This design was run with modified .lib files in place of the original ASAP7 PDK's. Gate delays, capacitances and power were changed (see the excerpt below), so these are not the results of the original ASAP7. The PDK's .lef, .gds and wire RC files are unchanged.

`src/rtl/uart_tx_arbiter.sv`:
```
// Shares one uarttx byte transmitter among NREQ requesters using send/ready handshakes.
// Round-robin arbitration by default; define UART_ARB_FIXED_PRIO_EN for fixed lowest-index priority.
module uart_tx_arbiter #(
  parameter int NREQ = 4
) (
  input  logic              clock115200,
  input  logic              resetn,
  input  logic [NREQ-1:0]   req,
  input  logic [8*NREQ-1:0] req_data,
  output logic [NREQ-1:0]   ack,
  output logic              busy,
  output logic [7:0]        tx_data,
  output logic              tx_send,
  input  logic              tx_ready
);

  localparam int PW = $clog2(NREQ);

  typedef enum logic [1:0] {IDLE, START, WAIT_BUSY, WAIT_DONE} state_t;

  state_t        state;
  logic [PW-1:0] win;
  logic          found;

`ifdef UART_ARB_FIXED_PRIO_EN
  // Downward scan so the lowest set index is the last assignment and wins.
  always_comb begin
    win   = '0;
    found = 1'b0;
    for (int i = NREQ - 1; i >= 0; i--) begin
      if (req[i]) begin
        win   = PW'(i);
        found = 1'b1;
      end
    end
  end
`else
  logic [PW-1:0] ptr;
  logic [PW:0]   sum;
  logic [PW-1:0] idx;

  // Scan from ptr upward, wrapping at NREQ, which may not be a power of two.
  always_comb begin
    win   = '0;
    found = 1'b0;
    sum   = '0;
    idx   = '0;
    for (int k = 0; k < NREQ; k++) begin
      sum = {1'b0, ptr} + (PW+1)'(k);
      if (sum >= (PW+1)'(NREQ)) sum = sum - (PW+1)'(NREQ);
      idx = sum[PW-1:0];
      if (!found && req[idx]) begin
        win   = idx;
        found = 1'b1;
      end
    end
  end
`endif

  always_ff @(posedge clock115200 or negedge resetn) begin
    if (!resetn) begin
      state   <= IDLE;
      ack     <= '0;
      busy    <= 1'b0;
      tx_send <= 1'b0;
      tx_data <= 8'h00;
`ifndef UART_ARB_FIXED_PRIO_EN
      ptr     <= '0;
`endif
    end else begin
      case (state)
        IDLE: begin
          if (found && tx_ready) begin
            tx_data <= req_data[{win, 3'b000} +: 8];
            tx_send <= 1'b1;
            ack     <= NREQ'(1) << win;
            busy    <= 1'b1;
            state   <= START;
`ifndef UART_ARB_FIXED_PRIO_EN
            ptr     <= (win == PW'(NREQ - 1)) ? '0 : win + 1'b1;
`endif
          end
        end
        // tx_ready is still the pre-send value here, so it is not looked at.
        START: begin
          tx_send <= 1'b0;
          ack     <= '0;
          state   <= WAIT_BUSY;
        end
        WAIT_BUSY: begin
          if (!tx_ready) state <= WAIT_DONE;
        end
        WAIT_DONE: begin
          if (tx_ready) begin
            busy  <= 1'b0;
            state <= IDLE;
          end
        end
        default: begin
          state <= IDLE;
          busy  <= 1'b0;
        end
      endcase
    end
  end

endmodule

```
`config.mk`:
```
export PLATFORM = asap7
export DESIGN_NAME = uart_tx_arbiter
export DESIGN_NICKNAME = d
export VERILOG_FILES = /design/src/rtl/uart_tx_arbiter.sv
export SDC_FILE = /design/constraint.sdc
export NUM_CORES = 1
export LEC_CHECK = 0
export BC_NLDM_LIB_FILES = /design/modified/asap7sc7p5t_AO_RVT_FF_nldm_211120.lib /design/modified/asap7sc7p5t_INVBUF_RVT_FF_nldm_220122.lib /design/modified/asap7sc7p5t_OA_RVT_FF_nldm_211120.lib /design/modified/asap7sc7p5t_SIMPLE_RVT_FF_nldm_211120.lib /design/modified/asap7sc7p5t_SEQ_RVT_FF_nldm_220123.lib
export BUFFER_PORTS_ARGS = -buffer_cell BUFx3_ASAP7_75t_R
export CAP_MARGIN = 20
export CORE_ASPECT_RATIO = 0.8
export CORE_MARGIN = 2
export CORE_UTILIZATION = 34
export CORNER = BC
export DETAILED_ROUTE_END_ITERATION = 16
export SYNTH_ARGS = -nofsm -noshare
export SYNTH_HDL_FRONTEND = slang
export SYNTH_SLANG_ARGS = --single-unit
```
`constraint.sdc`:
```
# times in ps, capacitances in fF
create_clock -name clock115200 -period 165 [get_ports clock115200]
set_input_delay 24.75 -clock clock115200 [delete_from_list [all_inputs] [get_ports clock115200]]
set_output_delay 24.75 -clock clock115200 [all_outputs]
set_load 2 [all_outputs]
```
`asap7_excerpts/config.mk`:
```
# From asap7/config.mk (excerpt)
# The design's config.mk overrides what is set with ?=.
export DONT_USE_CELLS          = *x1p*_ASAP7* *xp*_ASAP7*
export DONT_USE_CELLS          += SDF* ICG*
export IO_PLACER_H             ?= M4
export IO_PLACER_V             ?= M5
export MIN_ROUTING_LAYER       ?= M2
export MIN_CLK_ROUTING_LAYER   ?= M4
export MAX_ROUTING_LAYER       ?= M7
```
`asap7_excerpts/tech.lef`:
```
# From asap7/lef/asap7_tech_1x_201209.lef (excerpt)
LAYER M2
  TYPE ROUTING ;
  DIRECTION HORIZONTAL ;
  WIDTH 0.018 ;
  PITCH 0.045 0.036 ;
END M2
LAYER M3
  TYPE ROUTING ;
  DIRECTION VERTICAL ;
  PITCH 0.036 ;
  WIDTH 0.018 ;
END M3
LAYER M4
  TYPE ROUTING ;
  DIRECTION HORIZONTAL ;
  PITCH 0.048 ;
  WIDTH 0.024 ;
END M4
LAYER M5
  TYPE ROUTING ;
  DIRECTION VERTICAL ;
  PITCH 0.048 ;
  WIDTH 0.024 ;
END M5
LAYER M6
  TYPE ROUTING ;
  DIRECTION HORIZONTAL ;
  PITCH 0.064 ;
  WIDTH 0.032 ;
END M6
LAYER M7
  TYPE ROUTING ;
  DIRECTION VERTICAL ;
  PITCH 0.064 ;
  WIDTH 0.032 ;
  TYPE ROUTING ;
  DIRECTION VERTICAL ;
END M7
# From asap7/lef/asap7sc7p5t_28_R_1x_220121a.lef (excerpt)
SITE asap7sc7p5t
  CLASS CORE ;
  SIZE 0.054 BY 0.270 ;
END asap7sc7p5t
```
`asap7_excerpts/setRC.tcl`:
```
# From asap7/setRC.tcl (excerpt)
# Resistance in kohm and capacitance in fF, per um of wire. Final timing uses extracted values instead.
set_layer_rc -layer M2 -resistance 4.62311E-02 -capacitance 1.84542E-01
set_layer_rc -layer M3 -resistance 3.63251E-02 -capacitance 1.53955E-01
set_layer_rc -layer M4 -resistance 2.03083E-02 -capacitance 1.89434E-01
set_layer_rc -layer M5 -resistance 1.93005E-02 -capacitance 1.71593E-01
set_layer_rc -layer M6 -resistance 1.18619E-02 -capacitance 1.76146E-01
set_layer_rc -layer M7 -resistance 1.25311E-02 -capacitance 1.47030E-01
set_wire_rc -signal -resistance 3.23151E-02 -capacitance 1.73323E-01
set_wire_rc -clock -resistance 5.13971E-02 -capacitance 1.44549E-01
```
`asap7_excerpts/modified/cells.lib`:
```
/* modified .lib (not the original values) */
/* An excerpt, not the whole library; the values are the modified ones that the flow read. It holds,
   for a selection of cell families, the type with the most total area after synthesis (run 1). Some
   cells of the worst setup path after layout (run 1) are included. Delay tables are given for some
   arcs of that path, cut to the rows and columns near its slews and loads. Where several tables fit
   an arc's edges, the slowest sets its delay; tables that set no delay on this path are left out.
   The other tables are samples, cut to their first index points. All files have the units and
   conditions of the first. Everything else is left out. */
/* /design/modified/asap7sc7p5t_AO_RVT_FF_nldm_211120.lib (modified) */
library (asap7sc7p5t_AO_RVT_FF_nldm_211120) {
  delay_model : table_lookup;
  capacitive_load_unit (1,ff);
  leakage_power_unit : "1pW";
  time_unit : "1ps";
  voltage_unit : "1V";
  nom_voltage : 0.77;
  lu_table_template (delay_template_7x7_x1) {
    variable_1 : input_net_transition;
    variable_2 : total_output_net_capacitance;
  }
  cell (AO221x1_ASAP7_75t_R) {
    area : 0.1458;
    pin (Y) {
      direction : output;
      function : "(A1 * A2) + (B1 * B2) + (C)";
      timing () {
        related_pin : "B2";
        timing_sense : positive_unate;
        timing_type : combinational;
        when : "(A1 * !A2 * B1 * !C)";
        cell_rise (delay_template_7x7_x1) {
          index_1 ("10, 20, 40");
          index_2 ("5.76, 11.52");
          values ( \
            "26.4761, 38.847", \
            "27.909, 40.2631", \
            "30.2601, 42.6569" \
          );
        }
      }
    }
    pin (A1) {
      direction : input;
      capacitance : 0.582082;
    }
    pin (A2) {
      direction : input;
      capacitance : 0.544135;
    }
    pin (B1) {
      direction : input;
      capacitance : 0.633183;
    }
    pin (B2) {
      direction : input;
      capacitance : 0.59672;
    }
    pin (C) {
      direction : input;
      capacitance : 0.593197;
    }
  }
  cell (AOI221x1_ASAP7_75t_R) {
    area : 0.20412;
    leakage_power () {
      value : 56.9178;
    }
    pin (Y) {
      direction : output;
      function : "(!A1 * !B1 * !C) + (!A1 * !B2 * !C) + (!A2 * !B1 * !C) + (!A2 * !B2 * !C)";
    }
    pin (A1) {
      direction : input;
      capacitance : 1.08299;
    }
    pin (A2) {
      direction : input;
      capacitance : 1.03198;
    }
    pin (B1) {
      direction : input;
      capacitance : 1.08564;
    }
    pin (B2) {
      direction : input;
      capacitance : 1.04029;
    }
    pin (C) {
      direction : input;
      capacitance : 1.05821;
    }
  }
}
/* /design/modified/asap7sc7p5t_INVBUF_RVT_FF_nldm_220122.lib (modified) */
library (asap7sc7p5t_INVBUF_RVT_FF_nldm_211120) {
  lu_table_template (delay_template_7x7_x1) {
    variable_1 : input_net_transition;
    variable_2 : total_output_net_capacitance;
  }
  cell (BUFx2_ASAP7_75t_R) {
    area : 0.0729;
    leakage_power () {
      value : 79.1505;
    }
    pin (Y) {
      direction : output;
      function : "A";
    }
    pin (A) {
      direction : input;
      capacitance : 0.536649;
    }
  }
  cell (BUFx3_ASAP7_75t_R) {
    area : 0.08748;
    pin (Y) {
      direction : output;
      function : "A";
      timing () {
        related_pin : "A";
        timing_sense : positive_unate;
        timing_type : combinational;
        cell_rise (delay_template_7x7_x1) {
          index_1 ("20, 40");
          index_2 ("5.76, 11.52, 23.04");
          values ( \
            "12.6445, 15.9083, 22.2865", \
            "14.9175, 18.2385, 24.5884" \
          );
        }
      }
    }
    pin (A) {
      direction : input;
      capacitance : 0.644967;
    }
  }
  cell (INVx1_ASAP7_75t_R) {
    area : 0.04374;
    leakage_power () {
      value : 32.6162;
    }
    pin (Y) {
      direction : output;
      function : "!A";
      timing () {
        related_pin : "A";
        timing_sense : negative_unate;
        timing_type : combinational;
        cell_rise (delay_template_7x7_x1) {
          index_1 ("5, 10, 20");
          index_2 ("0.72, 1.44");
          values ( \
            "3.29476, 4.54755", \
            "4.23236, 5.61434", \
            "5.55926, 7.39494" \
          );
        }
      }
    }
    pin (A) {
      direction : input;
      capacitance : 0.834134;
    }
  }
}
/* /design/modified/asap7sc7p5t_OA_RVT_FF_nldm_211120.lib (modified) */
library (asap7sc7p5t_OA_RVT_FF_nldm_211120) {
  lu_table_template (delay_template_7x7_x1) {
    variable_1 : input_net_transition;
    variable_2 : total_output_net_capacitance;
  }
  power_lut_template (power_template_7x7_x1) {
    variable_1 : input_transition_time;
    variable_2 : total_output_net_capacitance;
  }
  cell (OA31x2_ASAP7_75t_R) {
    area : 0.2187;
    leakage_power () {
      value : 98.7019;
    }
    pin (Y) {
      direction : output;
      function : "(A1 * B1) + (A2 * B1) + (A3 * B1)";
      timing () {
        related_pin : "A1";
        timing_sense : positive_unate;
        timing_type : combinational;
        cell_rise (delay_template_7x7_x1) {
          index_1 ("5, 10");
          index_2 ("1.44, 2.88");
          values ( \
            "11.9991, 13.5899", \
            "12.754, 14.3505" \
          );
        }
      }
      internal_power () {
        related_pin : "B1";
        when : "(!A1 * !A2 * A3)";
        rise_power (power_template_7x7_x1) {
          index_1 ("5, 10, 20");
          index_2 ("1.44, 2.88");
          values ( \
            "0.271376, 0.279916", \
            "0.266916, 0.275311", \
            "0.263137, 0.269102" \
          );
        }
      }
    }
    pin (A1) {
      direction : input;
      capacitance : 1.22107;
    }
    pin (A2) {
      direction : input;
      capacitance : 1.22646;
    }
    pin (A3) {
      direction : input;
      capacitance : 1.44836;
    }
    pin (B1) {
      direction : input;
      capacitance : 0.695205;
    }
  }
}
/* /design/modified/asap7sc7p5t_SIMPLE_RVT_FF_nldm_211120.lib (modified) */
library (asap7sc7p5t_SIMPLE_RVT_FF_nldm_250407) {
  lu_table_template (delay_template_7x7) {
    variable_1 : input_net_transition;
    variable_2 : total_output_net_capacitance;
  }
  power_lut_template (power_template_7x7) {
    variable_1 : input_transition_time;
    variable_2 : total_output_net_capacitance;
  }
  cell (AND2x2_ASAP7_75t_R) {
    area : 0.08748;
    cell_leakage_power : 135.256;
    leakage_power () {
      value : 135.256;
    }
    pin (Y) {
      direction : output;
      function : "(A * B)";
      internal_power () {
        related_pin : "B";
        rise_power (power_template_7x7) {
          index_1 ("5, 10");
          index_2 ("1.44, 2.88, 5.76");
          values ( \
            "0.444655, 0.459504, 0.473796", \
            "0.437931, 0.45091, 0.466648" \
          );
        }
      }
    }
    pin (A) {
      direction : input;
      capacitance : 0.627735;
    }
    pin (B) {
      direction : input;
      capacitance : 0.640482;
    }
  }
  cell (AND3x2_ASAP7_75t_R) {
    area : 0.10206;
    pin (Y) {
      direction : output;
      function : "(A * B * C)";
      timing () {
        related_pin : "B";
        timing_sense : positive_unate;
        timing_type : combinational;
        cell_rise (delay_template_7x7) {
          index_1 ("5, 10");
          index_2 ("1.44, 2.88");
          values ( \
            "12.2944, 14.0519", \
            "12.8767, 14.6344" \
          );
        }
      }
    }
    pin (A) {
      direction : input;
      capacitance : 0.72608;
    }
    pin (B) {
      direction : input;
      capacitance : 0.679692;
    }
    pin (C) {
      direction : input;
      capacitance : 0.716525;
    }
  }
  cell (NAND2x1_ASAP7_75t_R) {
    area : 0.08748;
    cell_leakage_power : 55.4973;
    leakage_power () {
      value : 55.4973;
    }
    pin (Y) {
      direction : output;
      function : "(!A) + (!B)";
      timing () {
        related_pin : "A";
        timing_sense : negative_unate;
        timing_type : combinational;
        cell_rise (delay_template_7x7) {
          index_1 ("5, 10, 20");
          index_2 ("0.72, 1.44, 2.88");
          values ( \
            "4.34277, 5.46403, 7.64361", \
            "5.26063, 6.38859, 8.58301", \
            "6.88481, 8.2269, 10.5078" \
          );
        }
      }
    }
    pin (A) {
      direction : input;
      capacitance : 1.25162;
    }
    pin (B) {
      direction : input;
      capacitance : 1.25344;
    }
  }
  cell (OR4x1_ASAP7_75t_R) {
    area : 0.10206;
    cell_leakage_power : 94.2403;
    leakage_power () {
      value : 94.2403;
    }
    pin (Y) {
      direction : output;
      function : "(A) + (B) + (C) + (D)";
      timing () {
        related_pin : "D";
        timing_sense : positive_unate;
        timing_type : combinational;
        cell_rise (delay_template_7x7) {
          index_1 ("20, 40, 80");
          index_2 ("0.72, 1.44, 2.88");
          values ( \
            "12.3722, 14.125, 17.3643", \
            "15.0519, 16.8123, 20.0561", \
            "18.3881, 20.1948, 23.4372" \
          );
        }
      }
    }
    pin (A) {
      direction : input;
      capacitance : 0.742331;
    }
    pin (B) {
      direction : input;
      capacitance : 0.693419;
    }
    pin (C) {
      direction : input;
      capacitance : 0.691937;
    }
    pin (D) {
      direction : input;
      capacitance : 0.712401;
    }
  }
  cell (TIEHIx1_ASAP7_75t_R) {
    area : 0.04374;
    cell_leakage_power : 1.16754;
    leakage_power () {
      value : 1.16754;
    }
    pin (H) {
      direction : output;
      function : "1";
    }
  }
  cell (XNOR2x2_ASAP7_75t_R) {
    area : 0.16038;
    cell_leakage_power : 154.365;
    leakage_power () {
      value : 154.365;
    }
    pin (Y) {
      direction : output;
      function : "(A * B) + (!A * !B)";
      timing () {
        related_pin : "A";
        timing_sense : non_unate;
        timing_type : combinational;
        cell_rise (delay_template_7x7) {
          index_1 ("5, 10");
          index_2 ("1.44, 2.88");
          values ( \
            "12.8559, 14.2617", \
            "13.5722, 14.9814" \
          );
        }
      }
    }
    pin (A) {
      direction : input;
      capacitance : 1.38527;
    }
    pin (B) {
      direction : input;
      capacitance : 1.29836;
    }
  }
}
/* /design/modified/asap7sc7p5t_SEQ_RVT_FF_nldm_220123.lib (modified) */
library (asap7sc7p5t_SEQ_RVT_FF_nldm_220123) {
  lu_table_template (delay_template_7x7) {
    variable_1 : input_net_transition;
    variable_2 : total_output_net_capacitance;
  }
  power_lut_template (passive_power_template_7x1) {
    variable_1 : input_transition_time;
  }
  cell (DFFASRHQNx1_ASAP7_75t_R) {
    area : 0.37908;
    leakage_power () {
      value : 244.059;
    }
    pin (QN) {
      direction : output;
      function : "IQN";
      timing () {
        related_pin : "CLK";
        timing_sense : non_unate;
        timing_type : rising_edge;
        cell_rise (delay_template_7x7) {
          index_1 ("10, 20, 40");
          index_2 ("5.76, 11.52");
          values ( \
            "38.5313, 49.5863", \
            "40.3475, 51.3983", \
            "42.979, 54.0253" \
          );
        }
      }
    }
    pin (CLK) {
      direction : input;
      capacitance : 0.452837;
      internal_power () {
        when : "(!D * !RESETN * !SETN * !QN)";
        rise_power (passive_power_template_7x1) {
          index_1 ("5, 10");
          values ( \
            "0.24084, 0.237355" \
          );
        }
      }
    }
    pin (D) {
      direction : input;
      capacitance : 0.561086;
    }
    pin (RESETN) {
      direction : input;
      capacitance : 0.722618;
    }
    pin (SETN) {
      direction : input;
      capacitance : 1.04801;
    }
    ff (IQN,IQNN) {
      clear : "!SETN";
      clocked_on : "CLK";
      next_state : "!D";
      preset : "!RESETN";
    }
  }
}
```
The following results are with the modified .lib, not the original.
## Word level (Yosys, flattened, before mapping)

Cells that the tools add are included.

- Register bits after elaboration: 18
- Input port bits: 39
- Output and inout port bits: 14
- Word-level logic and storage cells: 76

- $add $sub $neg: 8
- $lt $le $gt $ge: 8
- Equal/unequal tests: 7
- Shift-type cells: 2
- Muxes and demuxes: 31
- Reductions and logical operators: 14

Operator list:

| operator | number |
|---|---|
| $shiftx 32x6->8 | 1 |
| $mux 2 | 12 |
| $lt 2x3->1 const B | 4 |
| $mux 1 | 10 |
| $ge 3x3->1 const B | 3 |
| $bmux 1 s2 | 4 |
| $pmux 2 s4 | 1 |
| $pmux 4 s2 | 1 |
| $sub 2x1->2 const B | 4 |
| $add 2x2->3 const B | 2 |
| $eq 2x2->1 const B | 3 |
| $ne 2x2->1 const B | 3 |
| $reduce_and 3->1 | 2 |
| $logic_and 1x1->1 | 4 |
| $mux 4 | 1 |
| $pmux 1 s2 | 2 |
| $reduce_and 2->1 | 2 |
| $reduce_bool 2->1 | 2 |
| $shl 1x2->4 const A | 1 |
| $add 2x1->3 const B | 1 |
| $ge 2x3->1 const B | 1 |
| $logic_not 1->1 | 3 |
| $add 2x1->2 const B | 1 |
| $eq 2x1->1 const B | 1 |
| $logic_not 2->1 | 1 |

## Logic depth before layout (Yosys ltp)

Gate-level depths: netlist (run 1).

- Depth in word-level cells: 17
- Mapped depth: 8
- Gate-level depth less buffers: 5

## Worst setup path before layout (run 1)

OpenSTA, ideal clock, no wires.

- Path kind: input-to-reg
- Start point: input port req[3]
- End point: register tx_data[1]
- Setup time: 9.7 ps
- Data arrival time: 118.5 ps
- Data required time: 155.3 ps
- Path slack: 36.8 ps
- Stages: 7
- Buffers on the path: 2
- Cells stage by stage: BUFx2 -> OR4x1 -> NAND2x2 -> AO211x2 -> BUFx6f -> OA31x2 -> AND3x2

- Word-level cells in the longest chain between the ends: 14
- Elaborated cells between the ends (all ways): 25
- Classes of those cells: shift (1); mux (16); reduce/logical (8)

Ends and longest elaborated chain:

| what | RTL line | RTL |
|---|---|---|
| from (decl) | 8 | `input logic [NREQ-1:0] req,` |
| parallel branches: the longest is 14 deep, another holds $bmux 1 s2 | -- |  |
| to (signal assigned) | 74 | `tx_data <= req_data[{win, 3'b000} +: 8];` |
| to (decl) | 12 | `output logic [7:0] tx_data,` |

Parallel ways; which one is timed is not known. The select of a mux whose other input is x is not followed.
A chain may end at the register's enable or synchronous reset.

## Worst setup path in the final report (run 1)

- Start point: register ptr[0]
- End point: register tx_data[6]

- Word-level cells in the longest chain between the ends: 16
- Elaborated cells between the ends (all ways): 40
- Classes of those cells: add/sub (7); order compare (4); shift (1); mux (20); reduce/logical (8)

Ends and longest elaborated chain:

| what | RTL line | RTL |
|---|---|---|
| from (decl) | 38 | `logic [PW-1:0] ptr;` |
| from (signal assigned) | 80 | `ptr <= (win == PW'(NREQ - 1)) ? '0 : win + 1'b1;` |
| parallel branches: the longest is 16 deep, another holds $add 2x1->3 | -- |  |

Parallel ways; which one is timed is not known. The select of a mux whose other input is x is not followed.

## Cells and area after synthesis (run 1), for the excerpt's cell types

Instances and area:

| library cell | number | area (um^2) |
|---|---|---|
| DFFASRHQNx1 | 18 | 6.823 |
| OA31x2 | 11 | 2.406 |
| AND2x2 | 26 | 2.274 |
| AOI221x1 | 10 | 2.041 |
| OR4x1 | 12 | 1.225 |
| BUFx2 | 14 | 1.021 |
| INVx1 | 19 | 0.831 |
| AND3x2 | 5 | 0.510 |
| BUFx3 | 3 | 0.262 |
| NAND2x1 | 2 | 0.175 |
| XNOR2x2 | 1 | 0.160 |
| AO221x1 | 1 | 0.146 |
| TIEHIx1 | 1 | 0.044 |
| types not in the excerpt (14) | 60 | 7.188 |
| all cells | 183 | 25.107 |

## Slew, load and delay along the final worst setup path (run 1)

Loads are pin plus wire capacitance. Wire resistance can move a delay away from a plain table lookup.

- Path kind: reg-to-reg
- Clock arrival at the launching flip-flop: 20.1 ps

Arc by arc:

| library cell | arc | edges | input wire delay (ps) | input transition (ps) | output load (fF) | arc delay (ps) | arrival at the output (ps) |
|---|---|---|---|---|---|---|---|
| DFFASRHQNx1 | CLK -> QN | rise -> rise | 0.0 | 14.4 | 6.86 | 40.7 | 60.8 |
| BUFx3 | A -> Y | rise -> rise | 1.1 | 35.4 | 12.66 | 17.9 | 79.8 |
| AO221x1 | B2 -> Y | rise -> rise | 0.5 | 18.7 | 10.16 | 36.1 | 116.3 |
| OR4x1 | D -> Y | rise -> rise | 2.4 | 55.3 | 0.85 | 16.6 | 135.3 |
| AND3x2 | B -> Y | rise -> rise | 0.1 | 7.0 | 0.62 | 11.5 | 146.9 |

- Data arrival time: 147.0 ps
- Data required time: 175.7 ps
- Path slack: 28.7 ps

The following results are with the modified .lib, not the original.
==> summary.txt, run 1 <==
status: complete, no violations
RSZ-0062 raised after global routing: no
I/O pin total: 53
synthesis-to-layout area growth: 25.2%
Routed M2 length: 278 µm
Final setup viols: 0
Top Usage Layer GRT: M2
largest family of logic cells by synthesized area: compound AO/OA/AOI/OAI gates
number of global-route vias before repair: 1,792
clk root buf: BUFx2
wire length on M3: 254 µm
minimum clock period: 136 ps
Post-DRT Antenna Nets: 0
top cell type's share of synthesized area: 27.2%
Max FO, Critical Path: 11
post-synth cell types: 27
Max Freq: 7340 MHz
# Post-CTS Setup Buffers: 0
Vias/cell: 6.54
Final #Nets: 286
core area: 69.3 µm²
post-synthesis xor/xnor area fraction: 0.639%
relative slew slack: 82.7%
setup tns final: 0 ps
flop2flop setup slack: 29 ps
Max Transition Viols Final: 0
total power per unit cell area: 38,100 mW/mm²
wire per inst: 2.09 µm
crit path setup slack, layout: 28.7 ps
DRC viols: 0
min-delay worst type: primary input to asynchronous set/reset pin
Synth Area per Inst: 0.137 µm²
dominant synthesized flop cell: DFFASRHQNx1
R2R Path Start: ptr[0]$_DFFE_PN0P_
placed instance count: 296
Fin Hold WS: 3.10 ps
initial core utilization: 36.2%
gr usage total: 4.67%
Clock Latency Late Sink: 20 ps
first-pass GRT wire length: 956 µm
FP Rows: 27
via count: 1,962
crit path DAT: 147 ps
post-synthesis cell area: 25.1 µm²
maximum root-to-sink buffer count: 2
FF-to-FF path depth: 4
Synth Instances: 183
Pre-antenna DRT Iters: 4
Worst VDD drop: 0.00845 V
total power draw: 1200 µW
Yosys warnings: 1
count leader, synth: AND2x2
total global routing overflow: 0
Least-Margin Pin Slew: 55.3 ps
hpwl dp: 506 µm
Max Cap Viol: 0
ranking of synthesized cells by area: DFFASRHQNx1 (27%), OA31x2 (9.6%), AND2x2 (9.1%)
Vert. Die Dim: 11.7 µm
CTS resizes: 0
DRT iter0 DRCs: 105
largest area contributor in the netlist: DFFASRHQNx1
P_leak: 0.0173 µW
post-synthesis compound-gate area fraction: 41.0%
filler instances: 365
CP required: 176 ps
Async S/R FF share, synth: 100%
Num CTS Buffers: 3
WS Path Type: register to register
reg2reg end: tx_data[6]$_DFFE_PN0P_
routability-driven placement congestion ratio: 0.548
Final Cycle Share: 82.6%
Final Hold Vio Count: 0
largest net degree at the start of global routing: 19
Clock Sinks: 18
port buffer count: 52
area share of fa/ha/maj cells after synthesis: 0%
Non-Filler Instances: 300
WL M4: 69 µm
FF+latch count, synth: 18
sequential area share after synthesis: 27.2%
# diodes: 0
full die area: 159 µm²
fraction of layout cells with a size suffix above 1: 52.0%
M2 usage: 11.8%
H-tree depth: 1
Clock transition at path regs: 14 ps
CTS tree: built
clk_skew: 1.73 ps
Worst Setup End Kind: register
simple-gate share of the synthesized area: 19.3%
DP Worst Slack: 30.6 ps
die width: 13.6 µm
drt total wl: 627 µm
Startpoint Class: register
commonest cells in the netlist: AND2x2 (26), INVx1 (19), DFFASRHQNx1 (18), AO21x1 (15), BUFx2 (14)
M4 usage: 1.92%
GR Util M3: 7.72%
# hold bufs at CTS: 0
==> per-layer routing <==
layer	vias up	part of all wire (%)
M1	783	-
M2	1033	44
M3	120	41
M4	26	11
M5	0	3.8
M6	0	0
M7	-	0
==> registers in the layout (all words and copies together), names as in the netlist <==
name     count
tx_data      8
ack          4
ptr          2
state        2
busy         1
tx_send      1
==> layout by cell type, fill, tap and decap left out, types with 2 or more instances in the layout <==
| master | netlist | routed |
|---|---|---|
| NAND2x1 | 2 | 2 |
| OA21x2 | 3 | 3 |
| AND3x1 | 5 | 5 |
| TIEHIx1 | 1 | 18 |
| AOI221x1 | 10 | 10 |
| AND3x2 | 5 | 5 |
| INVx2 | 2 | 2 |
| AO32x1 | 4 | 4 |
| OAI21x1 | 10 | 10 |
| AO211x2 | 2 | 2 |
| OA31x2 | 11 | 11 |
| AO21x1 | 15 | 15 |
| AND2x2 | 26 | 26 |
| AO222x2 | 8 | 8 |
| BUFx2 | 14 | 3 |
| OR4x1 | 12 | 12 |
| INVx1 | 19 | 19 |
| AOI21x1 | 3 | 3 |
| BUFx3 | 3 | 64 |
| DFFASRHQNx1 | 18 | 18 |
==> cell type report <==
class                      count  area (µm²)  share of cell area [%]
multi-input combinational    121        15.3                    48.7
sequential                    18        6.82                    21.7
timing repair buffer          64        5.60                    17.8
tap                           54        1.57                    5.01
inverter                      21       0.948                    3.01
tie                           18       0.787                    2.50
clock buffer                   4       0.394                    1.25
==> metrics by stage <==
stage / cell area [µm²] / utilization [%]
6_report: 31.4 / 45.4
5_1_grt: 31.4 / 45.4
4_1_cts: 31.4 / 45.4
3_5_place_dp: 31.0 / 44.8
3_3_place_gp: 31.0 / 44.8
2_1_floorplan: 25.9 / -
==> worst max-delay path, stage by stage (launching register included) <==
cell and delay [ps]:
DFFASRHQNx1 41, BUFx3 18, AO221x1 36, OR4x1 17, AND3x2 12
==> worst max-delay path by stage <==
| stage | from | end | cells past startpoint |
|---|---|---|---|
| after floorplan | req[3] | tx_data[1]$_DFFE_PN0P_ | 7 |
| after global placement | req[0] | tx_data[6]$_DFFE_PN0P_ | 6 |
| after detailed placement | req[0] | tx_data[6]$_DFFE_PN0P_ | 6 |
| after CTS | ptr[0]$_DFFE_PN0P_ | tx_data[6]$_DFFE_PN0P_ | 4 |
| after global routing | ptr[0]$_DFFE_PN0P_ | tx_data[4]$_DFFE_PN0P_ | 4 |
| final | ptr[0]$_DFFE_PN0P_ | tx_data[6]$_DFFE_PN0P_ | 4 |
==> cell families after synthesis <==
| group | count (synthesis) |
|---|---|
| XOR/XNOR | 1 |
| flip-flops | 18 |
| buffers and inverters | 43 |
| other | 1 |
| AO/OA/AOI/OAI | 68 |
| AND/OR/NAND/NOR | 52 |
==> report_power, final <==
group / internal (µW) / switching (µW)
Clock: 54.0 / 49.1
Sequential: 201 / 47.1
Combinational: 413 / 432
No activity file was read; power rests on OpenSTA's default activity.
==> inputs of run 2 (changes only) <==
==> constraint.sdc (replaced) <==
# times in ps, capacitances in fF
create_clock -name clock115200 -period 120 [get_ports clock115200]
set_input_delay 18 -clock clock115200 [delete_from_list [all_inputs] [get_ports clock115200]]
set_output_delay 18 -clock clock115200 [all_outputs]
set_load 2 [all_outputs]
The following results are with the modified .lib, not the original.
==> summary.txt, run 2 (synthesis gave the netlist of run 1 again) <==
crit path setup slack, layout: -2.55 ps (was 28.7 ps)
via count: 2,200 (was 1,962)
initial core utilization: 36.2% (unchanged)
first-pass GRT wire length: 1.05 mm (was 956 µm)
cell class contributing the biggest share of worst-path delay: compound AO/OA/AOI/OAI gates (was flip-flops)
Final setup viols: 4 (was 0)
crit path DAT: 141 ps (was 147 ps)
P_leak: 0.0201 µW (was 0.0173 µW)
Largest regs: tx_data x8, ack x4 (unchanged)
Clock Latency Late Sink: 20 ps (about the same)
CP max stage delay: 27 ps (was 41 ps)
clk_skew: 2.03 ps (was 1.73 ps)
min-delay worst type: primary input to asynchronous set/reset pin (unchanged)
hpwl dp: 539 µm (was 506 µm)
CP required: 138 ps (was 176 ps)
Worst VDD drop: 0.0113 V (was 0.00845 V)
# diodes: 0 (unchanged)
Max Transition Viols Final: 0 (unchanged)
max FFs per register: 8 (unchanged)
most common cell after layout, fill and taps aside: BUFx3 (unchanged)
Least-Margin Pin Slew: 31.5 ps (was 55.3 ps)
post-place instance area: 33.6 µm² (was 31.0 µm²)
drt total wl: 671 µm (was 627 µm)
gr usage total: 5.13% (was 4.67%)
minimum clock period: 123 ps (was 136 ps)
synthesis-to-layout area growth: 37.5% (was 25.2%)
Non-Filler Instances: 327 (was 300)
H-tree depth: 1 (unchanged)
slowest cell on the critical path: DFFASRHQNx1 (unchanged)
Max FO, Critical Path: 7 (was 11)
Startpoint Class: register (unchanged)
violated checks: negative setup slack
worst-path cell chain: BUFx3 -> AND2x4 -> AO21x2 -> AO221x1 -> BUFx6f -> OR4x1 -> AND3x2 (was BUFx3 -> AO221x1 -> OR4x1 -> AND3x2)
maximum root-to-sink buffer count: 2 (unchanged)
Largest Register: tx_data (unchanged)
RSZ-0062 raised after global routing: yes (was no)
Pre-antenna DRT Iters: 2 (was 4)
Final Cycle Share: 102% (was 82.6%)
Final Cell Area: 34.5 µm² (was 31.4 µm²)
fraction of layout cells with a size suffix above 1: 57.5% (was 52.0%)
WS Path Type: register to register (unchanged)
clk root buf: BUFx2 (unchanged)
Post-DRT Antenna Nets: 0 (unchanged)
Max Freq: 8160 MHz (was 7340 MHz)
total global routing overflow: 0 (unchanged)
port buffer count: 52 (unchanged)
FP Rows: 27 (unchanged)
full die area: 159 µm² (unchanged)
relative slew slack: 90.2% (was 82.7%)
Vias/cell: 6.73 (was 6.54)
status: complete, but fails checks (was complete, no violations)
CTS tree: built (unchanged)
routability-driven placement congestion ratio: 0.565 (was 0.548)
Clock transition at path regs: 16 ps (was 14 ps)
core area: 69.3 µm² (unchanged)
I/O pin total: 53 (unchanged)
commonest non-fill, non-tap cells in the layout: BUFx3 (78), AND2x2 (24), INVx1 (19) (was BUFx3 (64), AND2x2 (26), INVx1 (19))
Vert. Die Dim: 11.7 µm (unchanged)
total power per unit cell area: 52,900 mW/mm² (was 38,100 mW/mm²)
largest net degree at the start of global routing: 19 (unchanged)
Clock Sinks: 18 (unchanged)
DRT iter0 DRCs: 76 (was 105)
Final #Nets: 313 (was 286)
DRC viols: 0 (unchanged)
Final Hold Vio Count: 0 (unchanged)
placed instance count: 318 (was 296)
Num CTS Buffers: 3 (unchanged)
die width: 13.6 µm (unchanged)
Worst Setup End Kind: register (unchanged)
number of global-route vias before repair: 1,980 (was 1,792)
wire per inst: 2.05 µm (was 2.09 µm)
CP bufs+invs: 2 (was 1)
Max Cap Viol: 0 (unchanged)
[run 2: cell count changes in the layout (fill, tap and decap cells not counted)]
cell	delta
BUFx6f	+10
AND2x4	+2
BUFx3	+14
AO21x2	+2
BUFx4f	+1
AND2x2	-2
AO21x1	-2
BUFx2	+2
[run 2: worst reg2reg max path: cells and delay by family, from the launching register on]
kind | cells | stage delay (ps)
AO/OA/AOI/OAI | 2 | 40
AND/OR/NAND/NOR | 3 | 34
flip-flops | 1 | 26
buffers and inverters | 2 | 21
[run 2: path summary, 6_finish.rpt]
check | start | endpoint | slack [ps] | cells after the start
max | ptr[1]$_DFFE_PN0P_ | tx_data[7]$_DFFE_PN0P_ | -3 | 7
min | resetn | tx_data[5]$_DFFE_PN0P_ | 2 | 2
max reg2reg | ptr[1]$_DFFE_PN0P_ | tx_data[7]$_DFFE_PN0P_ | -3 | 7
min reg2reg | ack[2]$_DFFE_PN0P_ | ack[2]$_DFFE_PN0P_ | 32 | 2
max in group asynchronous | resetn | ack[0]$_DFFE_PN0P_ | 107 | 2
min in group clock115200 | tx_ready | state[0]$_DFFE_PN0P_ | 8 | 3
[run 2: cell type report]
type | instances | area [µm²]
tie | 18 | 0.787
fill | 378 | 34.8
inverter | 21 | 0.948
multi-input combinational | 121 | 15.5
tap | 54 | 1.57
clock buffer | 4 | 0.394
sequential | 18 | 6.82
timing repair buffer | 91 | 8.54
[run 2: power breakdown]
group / internal [µW] / leakage, µW / switching, µW / total (µW)
sequential: 277 / 0.00268 / 46.2 / 323
clock: 74.4 / 0.000257 / 72.9 / 147
combinational: 708 / 0.0171 / 649 / 1360
total: 1060 / 0.0201 / 768 / 1830
[run 2: repair_timing]
action	in CTS	in global routing
setup buffers	2	0
hold buffers	1	1
gates cloned	1	0
gates resized for setup	5	0
hold endpoints to repair	18	1
endpoints found under the setup margin	8	8
pin swaps	2	6
[run 2: metrics by stage]
step | TNS (ps) | hold WS (ps) | total power (µW) | setup slack (ps) | utilization, %
2_1_floorplan | -11.5 | 6.67 | 1290 | -1.76 | -
3_3_place_gp | -4.85 | 23.6 | 1650 | -1.28 | 48.5
3_5_place_dp | -6.64 | 23.4 | 1650 | -1.38 | 48.5
4_1_cts | -7.95 | 0.0262 | 1840 | -2.50 | 49.7
5_1_grt | -23.5 | 2.56 | 1900 | -5.13 | 49.8
6_report | -7.44 | 2.06 | 1830 | -2.55 | 49.8
[run 2: layer usage]
metal | wire length (µm) | track usage, % | vias up
M7 | 0 | 0 | -
M5 | 25 | 1.49 | 0
M1 | - | - | 837
M3 | 273 | 8.38 | 161
M2 | 283 | 13.1 | 1182
M4 | 89 | 2.30 | 20
M6 | 0 | 0 | 0
==> inputs of run 3 (changes only) <==
--- a/config.mk
+++ b/config.mk
@@ -13,6 +13,7 @@
 export CORE_UTILIZATION = 34
 export CORNER = BC
 export DETAILED_ROUTE_END_ITERATION = 16
+export PLACE_DENSITY = 0.71
 export SYNTH_ARGS = -nofsm -noshare
 export SYNTH_HDL_FRONTEND = slang
 export SYNTH_SLANG_ARGS = --single-unit
The following results are with the modified .lib, not the original.
==> summary.txt, run 3 (synthesis gave the netlist of run 1 again) <==
CTS tree: built (unchanged)
minimum clock period: 124 ps (was 123 ps)
Num CTS Buffers: 3 (unchanged)
Least-Margin Pin Slew: 31.1 ps (was 31.5 ps)
wire length on M3: 287 µm (was 273 µm)
Routed M2 length: 270 µm (was 283 µm)
Max Freq: 8040 MHz (was 8160 MHz)
RSZ-0062 raised after global routing: yes (unchanged)
WS Path Type: register to register (unchanged)
total global routing overflow: 0 (unchanged)
hpwl dp: 544 µm (was 539 µm)
M2 usage: 12.1% (was 13.1%)
clk_skew: 1.96 ps (was 2.03 ps)
drt total wl: 656 µm (was 671 µm)
M4 usage: 1.44% (was 2.30%)
FF-to-FF path depth: 7 (unchanged)
crit path setup slack, layout: -4.42 ps (was -2.55 ps)
WL M4: 76 µm (was 89 µm)
port buffer count: 52 (unchanged)
Final Cycle Share: 104% (was 102%)
crit path DAT: 142 ps (was 141 ps)
Vias/cell: 6.62 (was 6.73)
full die area: 159 µm² (unchanged)
I/O pin total: 53 (unchanged)
Worst VDD drop: 0.0144 V (was 0.0113 V)
commonest non-fill, non-tap cells in the layout: BUFx3 (81), AND2x2 (25), INVx1 (19) (was BUFx3 (78), AND2x2 (24), INVx1 (19))
Clock transition at path regs: 15 ps (was 16 ps)
Final setup viols: 9 (was 4)
max FFs per register: 8 (unchanged)
Clock Sinks: 18 (unchanged)
first-pass GRT wire length: 1.02 mm (was 1.05 mm)
violated checks: negative setup slack (unchanged)
Final #Nets: 316 (was 313)
FP Rows: 27 (unchanged)
via count: 2,185 (was 2,200)
initial core utilization: 36.2% (unchanged)
Final Hold Vio Count: 0 (unchanged)
wire per inst: 1.99 µm (was 2.05 µm)
clk root buf: BUFx2 (unchanged)
# diodes: 0 (unchanged)
Largest regs: tx_data x8, ack x4 (unchanged)
Post-DRT Antenna Nets: 0 (unchanged)
CP required: 138 ps (about the same)
filler instances: 373 (was 378)
core area: 69.3 µm² (unchanged)
Worst Setup End Kind: register (unchanged)
synthesis-to-layout area growth: 38.3% (was 37.5%)
status: complete, but fails checks (unchanged)
most common cell after layout, fill and taps aside: BUFx3 (unchanged)
number of global-route vias before repair: 2,021 (was 1,980)
routability-driven placement congestion ratio: 0.571 (was 0.565)
total power per unit cell area: 53,500 mW/mm² (was 52,900 mW/mm²)
Max Cap Viol: 0 (unchanged)
Startpoint Class: register (unchanged)
setup tns final: -25.5 ps (was -7.44 ps)
largest net degree at the start of global routing: 19 (unchanged)
total power draw: 1860 µW (was 1830 µW)
Vert. Die Dim: 11.7 µm (unchanged)
die width: 13.6 µm (unchanged)
GR Util M3: 8.79% (was 8.38%)
fraction of layout cells with a size suffix above 1: 58.3% (was 57.5%)
Max Transition Viols Final: 0 (unchanged)
Top Usage Layer GRT: M2 (unchanged)
DRT iter0 DRCs: 67 (was 76)
Largest Register: tx_data (unchanged)
min-delay worst type: primary input to asynchronous set/reset pin (unchanged)
maximum root-to-sink buffer count: 2 (unchanged)
Max FO, Critical Path: 6 (was 7)
Pre-antenna DRT Iters: 4 (was 2)
P_leak: 0.0201 µW (about the same)
gr usage total: 4.92% (was 5.13%)
H-tree depth: 1 (unchanged)
relative slew slack: 90.3% (was 90.2%)
DRC viols: 0 (unchanged)
Clock Latency Late Sink: 20 ps (about the same)
## run 3: cell types whose count changed in the layout (fill, tap and decap cells not counted), sizes merged
cell	delta
BUF	+3
## run 3: critical path: stages (launching register included)
cell and delay [ps]:
DFFASRHQNx1 29, BUFx3 11, AND2x4 7, AO21x2 17, AO221x1 21, BUFx6f 9
OR4x1 18, AND3x2 8
## run 3: what timing repair did
action                     CTS  global route
setup endpoints to repair    8            10
hold endpoints to repair    18             0
setup buffers                5             2
pin swaps                   10             8
gates resized for setup      3             1
cloned                       2             0
hold buffers                 1             0
## run 3: final cells by class
| class | count | area [µm²] | share of cell area (%) |
|---|---|---|---|
| inverters | 21 | 0.962 | 2.77 |
| multi-input cells | 121 | 15.4 | 44.4 |
| flip-flops and latches | 18 | 6.82 | 19.7 |
| repair buffers | 94 | 8.76 | 25.2 |
| well taps | 54 | 1.57 | 4.54 |
| clock buffers | 4 | 0.394 | 1.13 |
| tie cells | 18 | 0.787 | 2.27 |
## run 3: per-stage QoR
step / hold WS [ps] / cells / setup WS (ps) / instance area, µm² / utilization [%]
after floorplan: 6.67 / 200 / -1.76 / 26.0 / -
after global placement: 23.4 / 316 / -1.19 / 33.4 / 48.2
after detailed placement: 23.3 / 316 / -2.57 / 33.4 / 48.2
after CTS: 2.03 / 328 / -1.30 / 34.5 / 49.7
after global routing: 1.37 / 330 / -5.92 / 34.7 / 50.1
final: 1.82 / 330 / -4.42 / 34.7 / 50.1
## run 3: metal layers
| metal | up-vias | part of all wire (%) |
|---|---|---|
| M7 | - | 0 |
| M2 | 1141 | 41 |
| M6 | 0 | 0 |
| M5 | 0 | 3.2 |
| M3 | 176 | 44 |
| M1 | 843 | - |
| M4 | 25 | 12 |
## run 3: final timing paths
kind                                      start                endpoint  slack (ps)
hold / removal                           resetn  tx_data[6]$_DFFE_PN0P_           2
max in group asynchronous                resetn  tx_data[0]$_DFFE_PN0P_         106
min in group clock115200               tx_ready    state[0]$_DFFE_PN0P_           3
setup reg to reg             ptr[1]$_DFFE_PN0P_  tx_data[6]$_DFFE_PN0P_          -4
hold reg to reg            state[0]$_DFFE_PN0P_    state[1]$_DFFE_PN0P_          32
setup / recovery             ptr[1]$_DFFE_PN0P_  tx_data[6]$_DFFE_PN0P_          -4
## run 3: power by group
| group | internal (µW) | switching (µW) | leakage (µW) |
|---|---|---|---|
| registers | 277 | 45.5 | 0.00268 |
| clock network | 74.4 | 69.8 | 0.000257 |
| logic | 733 | 658 | 0.0172 |
| total | 1080 | 774 | 0.0201 |
